===== config.mk =====
export PLATFORM = ihp-sg13g2
export DESIGN_NAME = tick_period_meter_flat
export DESIGN_NICKNAME = d
export VERILOG_FILES = /design/src/rtl/tick_period_meter_if.sv /design/src/rtl/tick_period_meter.sv /design/src/flat_wrapper.sv
export SDC_FILE = /design/constraint.sdc
export NUM_CORES = 1
export LEC_CHECK = 0
export BUFFER_PORTS_ARGS = -buffer_cell sg13g2_buf_2
export CAP_MARGIN = 10
export CORE_MARGIN = 24
export CORE_UTILIZATION = 53
export CTS_BUF_LIST = sg13g2_buf_2
export CTS_CLUSTER_SIZE = 6
export DETAILED_ROUTE_END_ITERATION = 12
export PLACE_DENSITY = 0.84
export SLEW_MARGIN = 40
export SYNTH_ARGS = -nofsm -noshare
export SYNTH_HDL_FRONTEND = slang
export SYNTH_SLANG_ARGS = --single-unit
export TNS_END_PERCENT = 30

===== constraint.sdc =====
create_clock -name clk -period 1.19 [get_ports clk]
set_clock_uncertainty 0.05 [all_clocks]
set_input_delay 0.0595 -clock clk [delete_from_list [all_inputs] [get_ports clk]]
set_output_delay 0.0595 -clock clk [all_outputs]
set_load 0.05 [all_outputs]

===== src/rtl/tick_period_meter_if.sv =====
// tick_period_meter_if: enable/tick inputs and measurement outputs of the period meter
interface tick_period_meter_if #(parameter int CNT_W = 32);
    logic             enable;
    logic             tick_in;
    logic [CNT_W-1:0] period;
    logic             period_valid;
    logic             locked;
    logic             timeout;
    modport master (output enable, tick_in, input period, period_valid, locked, timeout);
    modport slave  (input enable, tick_in, output period, period_valid, locked, timeout);
endinterface


===== src/rtl/tick_period_meter.sv =====
// tick_period_meter: measures clk cycles between tick_in rising edges, flags loss of tick
module tick_period_meter #(
    parameter int CNT_W   = 32,
    parameter int TIMEOUT = 100000000
) (
    input logic                 clk,
    input logic                 reset,
    tick_period_meter_if.slave  bus
);
    typedef enum logic [1:0] {IDLE, ARMED, LOCKED, TIMEDOUT} state_t;
    localparam logic [CNT_W-1:0] LAST = CNT_W'(TIMEOUT - 1);
    state_t           state_q, state_d;
    logic [2:0]       sync_q, sync_d;
    logic [CNT_W-1:0] cnt_q, cnt_d, period_q, period_d;
    logic             valid_q, valid_d;
    logic             rise, measuring, en;
    always_comb begin
        en        = bus.enable;
        sync_d    = {sync_q[1:0], bus.tick_in};
        rise      = sync_q[1] & ~sync_q[2];
        measuring = state_q == ARMED || state_q == LOCKED;
        // a rise in the saturation cycle takes priority over the timeout
        state_d   = !en ? IDLE :
                    !measuring ? (rise ? ARMED : state_q) :
                    rise ? LOCKED :
                    cnt_q == LAST ? TIMEDOUT : state_q;
        cnt_d     = (!en || rise) ? '0 : cnt_q == LAST ? cnt_q : cnt_q + CNT_W'(1);
        valid_d   = en & measuring & rise;
        period_d  = valid_d ? cnt_q + CNT_W'(1) : period_q;
    end
    always_ff @(posedge clk) begin
        if (reset) begin
            state_q  <= IDLE;
            sync_q   <= '0;
            cnt_q    <= '0;
            period_q <= '0;
            valid_q  <= 1'b0;
        end else begin
            state_q  <= state_d;
            sync_q   <= sync_d;
            cnt_q    <= cnt_d;
            period_q <= period_d;
            valid_q  <= valid_d;
        end
    end
    assign bus.period       = period_q;
    assign bus.period_valid = valid_q;
    assign bus.locked       = state_q == LOCKED;
    assign bus.timeout      = state_q == TIMEDOUT;
endmodule

===== src/flat_wrapper.sv =====
// flat-port wrapper written by rule: the top's interface ports become plain ports
module tick_period_meter_flat 
#(
    parameter int CNT_W   = 32,
    parameter int TIMEOUT = 100000000
)
  (clk, reset, bus_enable, bus_tick_in, bus_period, bus_period_valid, bus_locked, bus_timeout);
  tick_period_meter_if #(.CNT_W(CNT_W)) bus_i ();
  input logic clk;
  input logic reset;
  input wire logic [$bits(bus_i.enable)-1:0] bus_enable;
  input wire logic [$bits(bus_i.tick_in)-1:0] bus_tick_in;
  output wire logic [$bits(bus_i.period)-1:0] bus_period;
  output wire logic [$bits(bus_i.period_valid)-1:0] bus_period_valid;
  output wire logic [$bits(bus_i.locked)-1:0] bus_locked;
  output wire logic [$bits(bus_i.timeout)-1:0] bus_timeout;
  assign bus_i.enable = bus_enable;
  assign bus_i.tick_in = bus_tick_in;
  assign bus_period = bus_i.period;
  assign bus_period_valid = bus_i.period_valid;
  assign bus_locked = bus_i.locked;
  assign bus_timeout = bus_i.timeout;
  tick_period_meter #(.CNT_W(CNT_W), .TIMEOUT(TIMEOUT)) u_core (.clk(clk), .reset(reset), .bus(bus_i));
endmodule

===== ihp-sg13g2_excerpts/config.mk =====
# From ihp-sg13g2/config.mk (excerpt)
# A value set with ?= is a default, which the design's own settings replace.
export DONT_USE_CELLS += \
sg13g2_lgcp_1 \
sg13g2_sighold \
sg13g2_slgcp_1 \
sg13g2_dfrbp_2
export IO_PLACER_V ?= Metal2
export IO_PLACER_H ?= Metal3
export MIN_ROUTING_LAYER    ?= Metal2
export MAX_ROUTING_LAYER    ?= Metal5

===== ihp-sg13g2_excerpts/tech.lef =====
# From ihp-sg13g2/lef/sg13g2_tech.lef (excerpt)
LAYER Metal1
  TYPE ROUTING ;
  DIRECTION HORIZONTAL ;
  PITCH 0.42 ;
  WIDTH 0.16 ;
END Metal1
LAYER Metal2
  TYPE ROUTING ;
  DIRECTION VERTICAL ;
  PITCH 0.48 ;
  WIDTH 0.20 ;
END Metal2
LAYER Metal3
  TYPE ROUTING ;
  DIRECTION HORIZONTAL ;
  PITCH 0.42 ;
  WIDTH 0.20 ;
END Metal3
LAYER Metal4
  TYPE ROUTING ;
  DIRECTION VERTICAL ;
  PITCH 0.48 ;
  WIDTH 0.20 ;
END Metal4
LAYER Metal5
  TYPE ROUTING ;
  DIRECTION HORIZONTAL ;
  PITCH 0.42 ;
  WIDTH 0.20 ;
END Metal5
# From ihp-sg13g2/lef/sg13g2_stdcell.lef (excerpt)
SITE CoreSite
  CLASS CORE ;
  SIZE 0.48 BY 3.78 ;
END CoreSite

===== ihp-sg13g2_excerpts/setRC.tcl =====
# From ihp-sg13g2/setRC.tcl (excerpt)
# Resistance in kohm and capacitance in pF, per um of wire. Final timing uses extracted values instead.
set_layer_rc -layer Metal2 -resistance 2.53519E-03 -capacitance 1.69121E-04
set_layer_rc -layer Metal3 -resistance 1.54329E-03 -capacitance 1.82832E-04
set_layer_rc -layer Metal4 -resistance 6.31424E-04 -capacitance 1.66454E-04
set_layer_rc -layer Metal5 -resistance 6.84051E-04 -capacitance 8.57431E-05
set_wire_rc -signal -resistance 2.07259E-03 -capacitance 1.73072E-04
set_wire_rc -clock -resistance 2.48603E-03 -capacitance 1.44812E-04

===== ihp-sg13g2_excerpts/cells.lib =====
/* Parts of the Liberty data used for synthesis and timing (excerpt, values as in the source). It
   holds, for a selection of cell families, the type with the most instances after synthesis of run
   1. Some cells of the worst setup path after layout of run 1 are included. Delay tables are given
   for some arcs of that path, cut to the rows and columns near its slews and loads. Where several
   tables fit an arc's edges, the slowest sets its delay; tables that set no delay on this path are
   left out. Other cells, attributes and tables are omitted. */
/* ihp-sg13g2/lib/sg13g2_stdcell_typ_1p20V_25C.lib */
library (sg13g2_stdcell_typ_1p20V_25C) {
  delay_model : table_lookup;
  capacitive_load_unit (1,pf);
  leakage_power_unit : "1pW";
  time_unit : "1ns";
  voltage_unit : "1V";
  nom_temperature : 25;
  nom_voltage : 1.2;
  operating_conditions (sg13g2_stdcell_typ_1p20V_25C) {
    process : 1;
    temperature : 25;
    voltage : 1.2;
  }
  lu_table_template (TIMING_DELAY_7x7ds1) {
    variable_1 : input_net_transition;
    variable_2 : total_output_net_capacitance;
  }
  cell (sg13g2_a21oi_1) {
    area : 9.072;
    cell_leakage_power : 114.477;
    pin (Y) {
      direction : "output";
      function : "!((A1*A2)+B1)";
      timing () {
        related_pin : "A2";
        timing_sense : negative_unate;
        timing_type : combinational;
        cell_rise (TIMING_DELAY_7x7ds1) {
          index_1 ("0.0186, 0.0966");
          index_2 ("0.001, 0.0234");
          values ( \
            "0.0549455, 0.186451", \
            "0.0831245, 0.219637" \
          );
        }
      }
    }
    pin (A1) {
      direction : "input";
      capacitance : 0.00301392;
      rise_capacitance : 0.00298592;
      fall_capacitance : 0.00304192;
    }
    pin (A2) {
      direction : "input";
      capacitance : 0.00304949;
      rise_capacitance : 0.00309582;
      fall_capacitance : 0.00300316;
    }
    pin (B1) {
      direction : "input";
      capacitance : 0.00287829;
      rise_capacitance : 0.0029488;
      fall_capacitance : 0.00280779;
    }
  }
  cell (sg13g2_buf_2) {
    area : 9.072;
    pin (X) {
      direction : "output";
      function : "A";
      timing () {
        related_pin : "A";
        timing_sense : positive_unate;
        timing_type : combinational;
        cell_fall (TIMING_DELAY_7x7ds1) {
          index_1 ("0.0186, 0.0966");
          index_2 ("0.001, 0.0468");
          values ( \
            "0.0610477, 0.122568", \
            "0.0973287, 0.160149" \
          );
        }
      }
    }
    pin (A) {
      direction : "input";
      capacitance : 0.00261926;
      rise_capacitance : 0.002663;
      fall_capacitance : 0.00257552;
    }
  }
  cell (sg13g2_dfrbpq_1) {
    area : 48.9888;
    cell_leakage_power : 510.516;
    pin (Q) {
      direction : "output";
      function : "IQ";
    }
    pin (CLK) {
      direction : "input";
      capacitance : 0.00276968;
      rise_capacitance : 0.00296935;
      fall_capacitance : 0.00253673;
    }
    pin (D) {
      direction : "input";
      capacitance : 0.00141962;
      rise_capacitance : 0.00140953;
      fall_capacitance : 0.00142972;
    }
    pin (RESET_B) {
      direction : "input";
      capacitance : 0.00508666;
      rise_capacitance : 0.00509659;
      fall_capacitance : 0.00507838;
    }
    ff (IQ,IQN) {
      clear : "RESET_B'";
      clocked_on : "CLK";
      next_state : "D";
    }
  }
  cell (sg13g2_nand4_1) {
    area : 10.8864;
    pin (Y) {
      direction : "output";
      function : "!(A*B*C*D)";
      timing () {
        related_pin : "C";
        timing_sense : negative_unate;
        timing_type : combinational;
        cell_fall (TIMING_DELAY_7x7ds1) {
          index_1 ("0.0186, 0.0966");
          index_2 ("0.001, 0.0234, 0.039");
          values ( \
            "0.0791897, 0.257114, 0.379621", \
            "0.10484, 0.287102, 0.410026" \
          );
        }
      }
    }
    pin (A) {
      direction : "input";
      capacitance : 0.00287103;
      rise_capacitance : 0.00290247;
      fall_capacitance : 0.00283958;
    }
    pin (B) {
      direction : "input";
      capacitance : 0.00301034;
      rise_capacitance : 0.00310698;
      fall_capacitance : 0.00291369;
    }
    pin (C) {
      direction : "input";
      capacitance : 0.00302907;
      rise_capacitance : 0.00313842;
      fall_capacitance : 0.00291972;
    }
    pin (D) {
      direction : "input";
      capacitance : 0.00299934;
      rise_capacitance : 0.00312127;
      fall_capacitance : 0.00287742;
    }
  }
  cell (sg13g2_nor2_1) {
    area : 7.2576;
    cell_leakage_power : 82.9235;
    pin (Y) {
      direction : "output";
      function : "!(A+B)";
    }
    pin (A) {
      direction : "input";
      capacitance : 0.00304068;
      rise_capacitance : 0.00301218;
      fall_capacitance : 0.00306918;
    }
    pin (B) {
      direction : "input";
      capacitance : 0.00291906;
      rise_capacitance : 0.00299277;
      fall_capacitance : 0.00284534;
    }
  }
  cell (sg13g2_nor4_1) {
    area : 10.8864;
    pin (Y) {
      direction : "output";
      function : "!(A+B+C+D)";
      timing () {
        related_pin : "D";
        timing_sense : negative_unate;
        timing_type : combinational;
        cell_rise (TIMING_DELAY_7x7ds1) {
          index_1 ("0.0186, 0.0966");
          index_2 ("0.001, 0.0234");
          values ( \
            "0.0712824, 0.340684", \
            "0.0957404, 0.36616" \
          );
        }
      }
    }
    pin (A) {
      direction : "input";
      capacitance : 0.00298675;
      rise_capacitance : 0.0029524;
      fall_capacitance : 0.00302109;
    }
    pin (B) {
      direction : "input";
      capacitance : 0.003003;
      rise_capacitance : 0.00299387;
      fall_capacitance : 0.00301212;
    }
    pin (C) {
      direction : "input";
      capacitance : 0.00297233;
      rise_capacitance : 0.00298617;
      fall_capacitance : 0.00295848;
    }
    pin (D) {
      direction : "input";
      capacitance : 0.00283259;
      rise_capacitance : 0.00292446;
      fall_capacitance : 0.00274073;
    }
  }
  cell (sg13g2_xor2_1) {
    area : 14.5152;
    pin (X) {
      direction : "output";
      function : "(A^B)";
      timing () {
        related_pin : "B";
        timing_sense : positive_unate;
        timing_type : combinational;
        when : "!A";
        cell_fall (TIMING_DELAY_7x7ds1) {
          index_1 ("0.0966, 0.174, 0.3294");
          index_2 ("0.001, 0.0234");
          values ( \
            "0.112178, 0.174534", \
            "0.133433, 0.197358", \
            "0.163567, 0.230612" \
          );
        }
      }
    }
    pin (A) {
      direction : "input";
      capacitance : 0.00574527;
      rise_capacitance : 0.00581365;
      fall_capacitance : 0.00567688;
    }
    pin (B) {
      direction : "input";
      capacitance : 0.00513561;
      rise_capacitance : 0.00521677;
      fall_capacitance : 0.00505445;
    }
  }
}

* After elaboration in Yosys (flattened, before gate mapping)
Index checks and enable logic that the tools add are counted.
Cells by class: add/sub/neg operators 1, equality and inequality tests 4, mux-type cells 4, bitwise gates (word level) 5, reduce and logical (&&, ||, !) cells 8
Operators by type and width (count):
- adder 32 x 1 -> 32 bit (second input constant) | 1
- equality test 32 x 27 -> 1 bit (second input constant) | 1
- two-way mux 2 bit | 4
- equality test 2 bit (second input constant) | 2
- nonzero test 2 bit | 2
- OR reduction 2 bit | 2
- AND 1 bit | 3
- equality test 2 x 1 -> 1 bit (second input constant) | 1
- logical OR 1 bit | 2
- inverter 1 bit | 2
- AND reduction 2 bit | 1
- zero test 1 bit | 1
Word-level totals: bits in registers 70, input bits 4, output and inout port bits 35, logic and storage cells 27

* Logic depth before layout (Yosys ltp)
Gate-level depths: netlist of run 1.
depth after elaboration 4, depth in mapped cells 7, mapped depth without buffers 5

* Worst setup path before layout of run 1
No wires, ideal clock.
path kind reg2reg, from register u_core.cnt_q[0], to register u_core.state_q[0], setup time 0.120 ns, data arrival time 1.137 ns, data required time 1.020 ns, setup slack -0.117 ns, stages on the path, launching flop included 7, buffers on the path 1, clock period less this slack 1.307 ns, cells stage by stage dfrbpq_1 nand4_1 nor3_2 nand4_1 buf_4 o21ai_1 and4_1
Between the ends: word-level cells in the longest chain between the ends 3
RTL lines:
- start: declaration | RTL line tick_period_meter.sv:14 | logic [CNT_W-1:0] cnt_q, cnt_d, period_q, period_d;
- start signal: assignment | RTL line tick_period_meter.sv:41 | cnt_q <= cnt_d;
- equality test 32 x 27 -> 1 bit | RTL line tick_period_meter.sv:26 | cnt_q == LAST ? TIMEDOUT : state_q;
- nonzero test 2 bit (no line)
- AND reduction 2 bit (no line)
- end signal: assignment | RTL line tick_period_meter.sv:39 | state_q <= state_d;
- end: declaration | RTL line tick_period_meter.sv:12 | state_t state_q, state_d;
No other way between the ends. A chain may end at the register's enable or synchronous reset.

* Worst setup path after layout of run 1
from register u_core.cnt_q[7], to register u_core.period_q[30], in the netlist u_core.bus.period[30]
Between the ends: word-level cells in the longest chain between the ends 1
RTL lines:
- adder 32 x 1 -> 32 bit | RTL line tick_period_meter.sv:29 | period_d = valid_d ? cnt_q + CNT_W'(1) : period_q;
- end signal: assignment | RTL line tick_period_meter.sv:42 | period_q <= period_d;
- end: declaration | RTL line tick_period_meter.sv:14
No other way between the ends.

* Use of the excerpt's cells after synthesis of run 1
Instances and area:
- dfrbpq_1 | count 70, area 3429.2 um^2
- nor2_1 | count 40, area 290.3 um^2
- a21oi_1 | count 35, area 317.5 um^2
- xor2_1 | count 21, area 304.8 um^2
- nand4_1 | count 13, area 141.5 um^2
- nor4_1 | count 3, area 32.7 um^2
- buf_2 | count 3, area 27.2 um^2
- other types (19) | count 121, area 1164.8 um^2
- total | count 306, area 5708.1 um^2

* Slew, load and delay along the final worst setup path of run 1
Extracted parasitics: loads include the wires, and delays are computed at the effective capacitance, not at the whole load.
Start of the path: path kind reg2reg, clock arrival at the launching flip-flop 0.3311 ns
Arc by arc:
- dfrbpq_1 | arc CLK to Q, edge in and out rise to rise, input wire delay 0.0000 ns, input slew 0.0669 ns, fanout 2, load capacitance 0.0114 pF, cell delay 0.2099 ns, arrival at the output 0.5410 ns
- nand4_1 | arc C to Y, edge in and out rise to fall, input wire delay 0.0002 ns, input slew 0.0554 ns, fanout 1, load capacitance 0.0036 pF, cell delay 0.1124 ns, arrival at the output 0.6536 ns
- buf_2 | arc A to X, edge in and out fall to fall, input wire delay 0.0000 ns, input slew 0.0796 ns, fanout 3, load capacitance 0.0161 pF, cell delay 0.1099 ns, arrival at the output 0.7636 ns
- buf_1 | arc A to X, edge in and out fall to fall, input wire delay 0.0001 ns, input slew 0.0380 ns, fanout 1, load capacitance 0.0076 pF, cell delay 0.0773 ns, arrival at the output 0.8410 ns
- nor4_1 | arc D to Y, edge in and out fall to rise, input wire delay 0.0002 ns, input slew 0.0331 ns, fanout 1, load capacitance 0.0066 pF, cell delay 0.1435 ns, arrival at the output 0.9846 ns
- buf_2 | arc A to X, edge in and out rise to rise, input wire delay 0.0001 ns, input slew 0.1791 ns, fanout 3, load capacitance 0.0139 pF, cell delay 0.1394 ns, arrival at the output 1.1241 ns
- nand4_1 | arc A to Y, edge in and out rise to fall, input wire delay 0.0001 ns, input slew 0.0447 ns, fanout 1, load capacitance 0.0084 pF, cell delay 0.1256 ns, arrival at the output 1.2498 ns
- xor2_1 | arc B to X, edge in and out fall to fall, input wire delay 0.0001 ns, input slew 0.1307 ns, fanout 2, load capacitance 0.0073 pF, cell delay 0.1393 ns, arrival at the output 1.3892 ns
- a21oi_1 | arc A2 to Y, edge in and out fall to rise, input wire delay 0.0000 ns, input slew 0.0777 ns, fanout 1, load capacitance 0.0028 pF, cell delay 0.0871 ns, arrival at the output 1.4764 ns
End of the path: data arrival time 1.4764 ns, data required time 1.3390 ns, setup slack -0.1374 ns

==> results of run 1 <==
-- sequential cells by signal, indices dropped and copies added, names as in the netlist --
register                 cells
u_core.bus.period           32
u_core.cnt_q                32
u_core.sync_q                3
u_core.state_q               2
u_core.bus.period_valid      1
-- report_power, final --
part / total [mW] / switching [mW] / internal, mW
clock: 0.947 / 0.565 / 0.382
combinational: 0.107 / 0.0736 / 0.0329
sequential: 3.17 / 0.00325 / 3.17
-- final timing paths --
| check | from | end | slack, ns | cells past startpoint |
|---|---|---|---|---|
| setup / recovery | u_core.cnt_q[7] | u_core.bus.period[30] | -0.14 | 8 |
| hold / removal | u_core.sync_q[1] | u_core.sync_q[2] | 0.23 | 1 |
| setup reg to reg | u_core.cnt_q[7] | u_core.bus.period[30] | -0.14 | 8 |
| hold reg to reg | u_core.sync_q[1] | u_core.sync_q[2] | 0.23 | 1 |
-- what timing repair did --
action                                  4_1_cts  5_1_grt
endpoints found under the setup margin       45       64
cloned                                        0        0
pin swaps                                    21       17
setup buffers                                 2        4
gates resized for setup                      17       29
hold endpoints to repair                     11        0
hold buffers                                  4        0
-- metrics by stage --
step / std cells / instance area (µm²) / hold slack [ns]
finish: 505 / 7560 / 0.231
global route: 505 / 7560 / 0.200
CTS: 502 / 7430 / 0.228
detailed placement: 464 / 7030 / 0.169
global placement: 464 / 7030 / 0.170
floorplan: 375 / 6220 / 0.0996
-- per-layer routing --
layer	vias up	track usage (%)	wire (µm)
Metal1	1418	-	-
Metal2	1209	17.5	6200
Metal3	98	9.90	4360
Metal4	0	0.0580	500
Metal5	-	0	0
-- layout make-up --
| type | count | area [µm²] | share of cell area [%] |
|---|---|---|---|
| Multi-Input combinational cell | 214 | 2230 | 29.5 |
| Timing Repair Buffer | 114 | 1080 | 14.3 |
| Sequential cell | 70 | 3450 | 45.7 |
| Clock inverter | 10 | 54.4 | 0.720 |
| Tie cell | 70 | 508 | 6.72 |
| Clock buffer | 22 | 200 | 2.64 |
| Inverter | 5 | 27.2 | 0.360 |
-- Yosys cell counts (all sizes together), types with 2 or more instances --
cell type	n	area share (%)
xnor2	11	2.8
nor2b	7	1.1
nand4	13	2.5
nor2	40	5.1
a21oi	35	5.6
nor4	4	0.95
o21ai	29	4.6
and3	3	0.67
and4	6	1.5
nand2	17	2.2
inv	5	0.48
or2	2	0.32
buf	16	2.3
nor3	5	0.92
xor2	21	5.3
dfrbpq	70	60
nand3	11	1.7
and2	7	1.1
-- worst max-delay path: stages, from the launching register on --
cell	delay, ns
dfrbpq_1	0.21
nand4_1	0.11
buf_2	0.11
buf_1	0.08
nor4_1	0.14
buf_2	0.14
nand4_1	0.13
xor2_1	0.14
a21oi_1	0.09
-- kinds of logic after synthesis --
logic type	Yosys count	share of synthesized area [%]
buffers and inverters	21	2.73
AND/OR/NAND/NOR	117	18.5
XOR/XNOR	32	8.14
other	1	0.127
flip-flops	70	60.1
AO/OA/AOI/OAI	65	10.4
==> reports/metrics.csv, run 1 <==
metric;value;unit
fin_crit;1.33;ns
max-slew-margin-rel;91.7;%
cts.sinks;70;
fillers;439;
tapCellCount;0;
yosys_warnings;1;
post_drt_via_cell_ratio;5.40;
worstSetupEndpointType;flop;
status;finished with violations;
die_h;152;µm
routabilityCongestion;0.482;
worst_slew_pin_slew;0.207;ns
vdd_drop_max;3740;µV
grt_pass1_vias;2776;
dieArea;23000;µm²
placementRows;26;
drive_above_1_share;24.8;%
cts_buffer_depth;2;
violations;fanout limit, setup timing;
num_antenna_cells;0;
fin_setup_tns;-1.96;ns
yosysUniqueCellTypes;26;
p_total;4.22;mW
drv_fanout;1;
wl;11100;µm
grt_max_degree;17;
fin_crit_sh;112;%
final_antenna_net_count;0;
synth_area;5710;µm²
gr-usage-all-layers;6.65;%
die_w;152;µm
crit_path_start_kind;flop;
start_util;56.0;%
drtIter0Drc;275;
cts-root-buf;buf_2;
drc;0;
grt_first_pass_wirelength;17500;µm
setup_viol;44;
path_class;flop to flop;
cp.required;1.34;ns
ys_ff_latch;70;
port_buffers;38;
powerDensity;559;nW/µm²
worst_slack;-0.137;ns
num_io_pins;39;
htreeDepth;4;
cts_tree;built;
cp_data_arrival_time;1.48;ns
wl_per_cell;21.9;µm
fmax;0.753;GHz
power_leakage;209;nW
clkTransAtPathRegs;0.07;ns
worstSkewPairLatency;0.34;ns
firstDrtPassIters;4;
max_cap_viol_count;0;
hp-class;flop to flop;
seq_area_frac_synth;60.1;%
grt_overflow;0;
fin_util;74.2;%
final-max-slew-violation-count;0;
synth_cells;306;
area_growth;32.4;%
layout_commonest_cell;buf_2;
synth.avg_cell_area;18.7;µm²
hold_viol;0;
final_cell_mix;74 x buf_2, 70 x tiehi, 57 x dfrbpq_1;
cp_max_fo;3;
preCtsSetupSlack;-0.0991;ns
cts_buffers;17;
nets;496;
coreArea;10200;µm²
ys.flop_type;dfrbpq_1;
vias;2725;
grt_setup_unrepaired;true;
antenna_found_initial;0;
dp_hpwl;8400;µm
Power figures use the tool's default switching activity.
==> inputs of run 2 (changes only) <==
- CELL_PAD_IN_SITES_DETAIL_PLACEMENT: default -> 1
- CELL_PAD_IN_SITES_GLOBAL_PLACEMENT: default -> 1
- CORE_UTILIZATION: 53 -> 43
- PLACE_DENSITY: 0.84 -> 0.83
==> run 2 against run 1 <==
  * The run still ends with fanout limit, setup timing unresolved
  * Sequential power about the same
  * Register-to-register slack worse by 0.02 ns
  * Sequential share of layout area fell by 0.86 points
  * Combinational power about the same
  * Hold slack gained 0.010 ns
  * Critical path depth shrank 1
  * Core utilization shrank 13 points
  * Final cell count up 2.2%
  * Global-route usage shrank 0.14 points
  * Count of clock-buffer cells in the layout is 5 lower
  * Maximum frequency shrank 1.7%
  * Critical path type unchanged
==> reports/metrics.csv, run 2 (same netlist as run 1, synthesis figures left out) <==
metric;value;unit
placementRows;29;
holdPathStages;1;
vdd_drop_max;6150;µV
port_buffers;38;
dp.cells;474;
max_cap_viol_count;0;
cts_buffer_depth;2;
cts_tree;built;
clkTransAtPathRegs;0.07;ns
fin_util;60.8;%
fmax;0.741;GHz
power_leakage;291;nW
grt_overflow;0;
final_antenna_net_count;0;
dp_hpwl;9100;µm
vias;2832;
r2r-start;u_core.cnt_q[9];
fin_hold_ws;0.241;ns
cp_data_arrival_time;1.51;ns
min_to;u_core.sync_q[2];
die_h;163;µm
htreeDepth;4;
final_cell_area;7680;µm²
firstDrtPassIters;4;
drv_fanout;1;
status;finished with violations;
final-max-slew-violation-count;0;
hold_viol;0;
drtIter0Drc;247;
worstSkewPairLatency;0.34;ns
crit_path_start_kind;flop;
final_cell_mix;70 x buf_2, 70 x tiehi, 63 x dfrbpq_1;
fin_crit;1.35;ns
dieArea;26600;µm²
place_area;7110;µm²
worst_slack;-0.160;ns
p_sw;0.628;mW
cp.required;1.35;ns
power_frac_clock;20.6;%
grt_first_pass_wirelength;19100;µm
reg2regPathDepth;7;
drive_above_1_share;22.9;%
area_growth;34.6;%
r2r_slack;-0.16;ns
holdCritStartpoint;u_core.sync_q[1];
antenna_found_initial;0;
routabilityCongestion;0.501;
powerDensity;538;nW/µm²
grt_max_degree;17;
cp_max_fo;4;
grt_setup_unrepaired;true;
wl;13200;µm
grt_pass1_vias;2865;
cts-root-buf;buf_2;
fin_crit_sh;113;%
start_util;45.2;%
num_io_pins;39;
path_class;flop to flop;
nets;512;
cts.sinks;70;
num_antenna_cells;0;
violations;fanout limit, setup timing;
die_w;163;µm
fillers;847;
setup_viol;58;
fin_cells;516;
worstSetupEndpointType;flop;
max-slew-margin-rel;92.3;%
cts_buffers;17;
worst_slew_pin_slew;0.192;ns
pwr-share-seq;76.8;%
drc;0;
coreArea;12600;µm²
p_int;3.50;mW
switching_share;15.2;%
gr-usage-all-layers;6.51;%
tapCellCount;0;
hp-class;flop to flop;
post_drt_via_cell_ratio;5.49;
r2r_end;u_core.state_q[0];
wl_per_cell;25.7;µm
combPwrFrac;2.7;%
==> run 2: cell count changes in the layout (fill, tap and decap cells not counted), moves of 2 or more <==
| cell | previous run | this run |
|---|---|---|
| dfrbpq_1 | 57 | 63 |
| buf_1 | 47 | 58 |
| nand2_2 | 4 | 7 |
| nor2b_1 | 7 | 5 |
| buf_8 | 5 | 8 |
| nor2_2 | 9 | 3 |
| dfrbpq_2 | 13 | 7 |
| nand2_1 | 13 | 10 |
| buf_2 | 74 | 70 |
| nor3_2 | 3 | 5 |
| nor2b_2 | 0 | 2 |
| nor3_1 | 2 | 0 |
| nor2_1 | 31 | 37 |
==> run 2: what timing repair did <==
| action | CTS | global route |
|---|---|---|
| resized for setup | 15 | 34 |
| pin swaps | 19 | 22 |
| cloned | 0 | 0 |
| hold endpoints to repair | 8 | 0 |
| endpoints found under the setup margin | 51 | 63 |
| setup buffers | 8 | 4 |
| hold buffers | 4 | 0 |
==> run 2: critical path: stages (launching register included) <==
cell	delay [ns]
dfrbpq_2	0.21
buf_1	0.07
or4_1	0.20
nor4_2	0.10
nand4_1	0.15
buf_2	0.13
o21ai_1	0.12
and4_1	0.19
==> run 2: power by group through the flow <==
| stage | Combinational, mW | Sequential [mW] | Clock [mW] |
|---|---|---|---|
| 2_1_floorplan | 0.0530 | 3.23 | 0 |
| 3_3_place_gp | 0.0835 | 3.23 | 0 |
| 3_5_place_dp | 0.0862 | 3.23 | 0 |
| 4_1_cts | 0.0952 | 3.17 | 0.865 |
| 5_1_grt | 0.123 | 3.16 | 0.977 |
| 6_report | 0.110 | 3.17 | 0.850 |
==> run 2: layout make-up <==
class	instances	area, µm²	area share [%]
Inverter	5	27.2	0.354
Tie cell	70	508	6.61
Multi-Input combinational cell	214	2240	29.1
Clock inverter	10	54.4	0.709
Sequential cell	70	3440	44.8
Timing Repair Buffer	130	1260	16.4
Clock buffer	17	154	2.01
==> run 2: worst max-delay path by stage <==
stage	startpoint	endpoint	depth (start not counted)
detailed placement	u_core.cnt_q[10]	u_core.state_q[0]	7
global placement	u_core.cnt_q[8]	u_core.bus.period[30]	7
finish	u_core.cnt_q[9]	u_core.state_q[0]	7
global route	u_core.cnt_q[8]	u_core.bus.period[30]	7
CTS	u_core.cnt_q[10]	u_core.state_q[0]	7
floorplan	u_core.cnt_q[0]	u_core.state_q[0]	6
==> run 2: routing by layer <==
metal / track usage (%) / vias up / wire, µm
Metal1: - / 1451 / -
Metal2: 18.0 / 1307 / 7660
Metal3: 8.77 / 72 / 4940
Metal4: 0.411 / 2 / 643
Metal5: 0 / - / 5
==> run 2: per-stage QoR <==
stage / total power, mW / TNS (ns) / setup WS (ns)
6_report: 4.13 / -4.92 / -0.160
5_1_grt: 4.26 / -9.39 / -0.234
4_1_cts: 4.13 / -1.88 / -0.0830
3_5_place_dp: 3.32 / -2.05 / -0.110
3_3_place_gp: 3.31 / -0.587 / -0.0777
2_1_floorplan: 3.29 / -0.370 / -0.100
==> inputs of run 3 (changes only) <==
- ABC_AREA: default -> 1
- PLACE_DENSITY: 0.83 -> 0.84
==> run 3 against run 2 <==
  * The flow still finishes with violations (fanout limit, setup timing)
  * Core utilization decreased by 0.60 points
  * Count of clock-buffer cells in the layout unchanged
  * Sequential power about the same
  * Routed wire length up 0.75%
  * Total power grew 0.38%
  * First-iteration DRC count fell by 45%
  * Non-clock buffer count down 7
  * Final cell count down 1.2%
  * Synthesized area down 3.7%
  * Critical path depth rose by 7
  * Clock power is 2.9% higher
  * Flip-flop and latch count unchanged
  * Largest cell class unchanged
  * Largest power group unchanged
  * Highest routed layer unchanged
==> reports/metrics.csv, run 3 <==
metric;value;unit
status;finished with violations;
violations;fanout limit, setup timing;
synth_mux_area_share;0;%
cts.sinks;70;
register_area;3440;µm²
synth.avg_cell_area;18.1;µm²
die_h;161;µm
cts_buffer_depth;2;
synth_area_leaders;dfrbpq_1 62%, a21oi_1 8.3%, o21ai_1 5.9%;
ys_top_cells_by_count;70 x dfrbpq_1, 50 x a21oi_1, 36 x o21ai_1, 35 x nor2_1, 29 x inv_1;
powerDensity;557;nW/µm²
firstDrtPassIters;4;
placementRows;29;
yosysTopAreaCell;dfrbpq_1;
num_antenna_cells;0;
final_antenna_net_count;0;
fillers;855;
drtIter0Drc;137;
area_growth;35.4;%
layout_commonest_cell;tiehi;
dieArea;25900;µm²
grt_max_degree;17;
synthXorXnorAreaFrac;5.02;%
wl_per_cell;26.2;µm
worstSkewPairLatency;0.35;ns
wl;13300;µm
port_buffers;38;
yosys_warnings;1;
metal3WireLength;4770;µm
cp_max_fo;3;
holdPathStages;3;
synth_cells;304;
htreeDepth;4;
multi_input_area;1940;µm²
setup_viol;58;
grt_pass1_vias;2910;
p_total;4.15;mW
wl_metal4;586;µm
worst_slack;-1.00;ns
post_drt_via_cell_ratio;5.40;
grt_setup_unrepaired;true;
power_frac_clock;21.1;%
path_class;flop to flop;
ys.flop_type;dfrbpq_1;
seq_area_frac_synth;62.4;%
final-max-slew-violation-count;0;
holdCritStartpoint;reset;
tapCellCount;0;
nets;506;
die_w;161;µm
drv_fanout;1;
max_cap_viol_count;0;
synth_area;5500;µm²
p_sw;0.652;mW
hold_viol;0;
synth-compound-area-share;14.5;%
yosysUniqueCellTypes;21;
reg2regPathDepth;14;
vdd_drop_max;5560;µV
pwr-share-seq;76.4;%
coreArea;12400;µm²
combPwrFrac;2.5;%
worstSetupEndpointType;flop;
fin_util;60.2;%
grt_overflow;0;
cts_buffers;17;
r2r-start;u_core.cnt_q[2];
switching_share;15.7;%
hp-class;primary input to flop;
fmax;0.456;GHz
synth-simple-area-share;13.4;%
synth.most_common_cell;dfrbpq_1;
fin_crit;2.19;ns
clkTransAtPathRegs;0.07;ns
cp.required;1.36;ns
ys_ff_latch;70;
r2r_end;u_core.bus.period[28];
min_to;u_core.sync_q[0];
r2r_slack;-1.00;ns
drt-metal2-wl;7970;µm
p_int;3.50;mW
fin_crit_sh;184;%
preCtsSetupSlack;-0.801;ns
fin_hold_ws;0.176;ns
antenna_found_initial;0;
gr-usage-all-layers;7.21;%
worst_slew_pin_slew;0.257;ns
grt_first_pass_wirelength;20500;µm
drive_above_1_share;23.9;%
fin_setup_tns;-30.55;ns
max-slew-margin-rel;89.7;%
routabilityCongestion;0.490;
drc;0;
crit_path_start_kind;flop;
dp_hpwl;8490;µm
final_cell_mix;70 x tiehi, 65 x buf_2, 63 x dfrbpq_1;
yosysTopAreaCellShare;62.4;%
cts-root-buf;buf_2;
num_io_pins;39;
cts_tree;built;
synth_comb_area_leader;compound AO/OA/AOI/OAI gates;
start_util;44.5;%
power_leakage;284;nW
cp_data_arrival_time;2.36;ns
vias;2752;
-- run 3: stage by stage --
stage                     std cells  instance area, µm²
final                           510                7450
after CTS                       516                7320
after floorplan                 373                6000
after detailed placement        468                6840
after global placement          468                6840
after global routing            510                7450
-- run 3: logic make-up after synthesis --
kind of cell | count (synthesis)
AO/OA/AOI/OAI | 87
AND/OR/NAND/NOR | 85
flip-flops | 70
buffers and inverters | 42
XOR/XNOR | 19
other | 1
-- run 3: worst max-delay path by stage --
stage	start	endpoint	slack, ns	cells past startpoint
6_report	u_core.cnt_q[2]	u_core.bus.period[28]	-1.00	14
5_1_grt	u_core.cnt_q[2]	u_core.bus.period[28]	-1.16	14
4_1_cts	u_core.cnt_q[1]	u_core.bus.period[31]	-0.81	14
3_5_place_dp	u_core.cnt_q[2]	u_core.bus.period[31]	-0.80	14
3_3_place_gp	u_core.cnt_q[1]	u_core.bus.period[29]	-0.68	13
2_1_floorplan	u_core.cnt_q[1]	u_core.bus.period[31]	-1.17	14
-- run 3: area by class of cell --
cell class	count	area share, %
clock inverters	10	0.731
inverters	29	2.36
tie cells	70	6.82
clock buffers	17	2.07
flip-flops and latches	70	46.2
multi-input cells	191	26.1
repair buffers	123	15.7
-- run 3: worst max-delay path, cell delays in order, from the launching register on --
cell and delay [ns]:
dfrbpq_2 0.21, inv_2 0.04, nor3_2 0.12, nand4_1 0.18
nor3_2 0.15, nand4_1 0.20, nor3_2 0.13, nand4_1 0.17
nor3_2 0.13, nand4_1 0.18, buf_1 0.12, buf_2 0.10
o21ai_1 0.11, nand2b_1 0.10, a21oi_1 0.08
-- run 3: layer usage --
layer	part of all wire [%]	track usage [%]	up-vias
Metal2	60	20.5	1269
Metal5	0.12	0	-
Metal1	-	-	1402
Metal4	4.4	0.417	3
Metal3	36	9.26	78
-- run 3: power groups by stage --
stage               clock network [mW]  logic [mW]  registers [mW]
detailed placement                   0      0.0833            3.23
floorplan                            0      0.0507            3.24
CTS                              0.882      0.0903            3.17
global placement                     0      0.0817            3.23
finish                           0.875       0.102            3.17
global route                      1.00       0.114            3.16
-- run 3: what timing repair did --
action,in CTS,in global routing
endpoints found under the setup margin,62,66
hold buffers,3,0
setup buffers,20,7
pin swaps,5,9
gates resized for setup,23,38
cloned,0,0
endpoints found under the hold margin,6,0
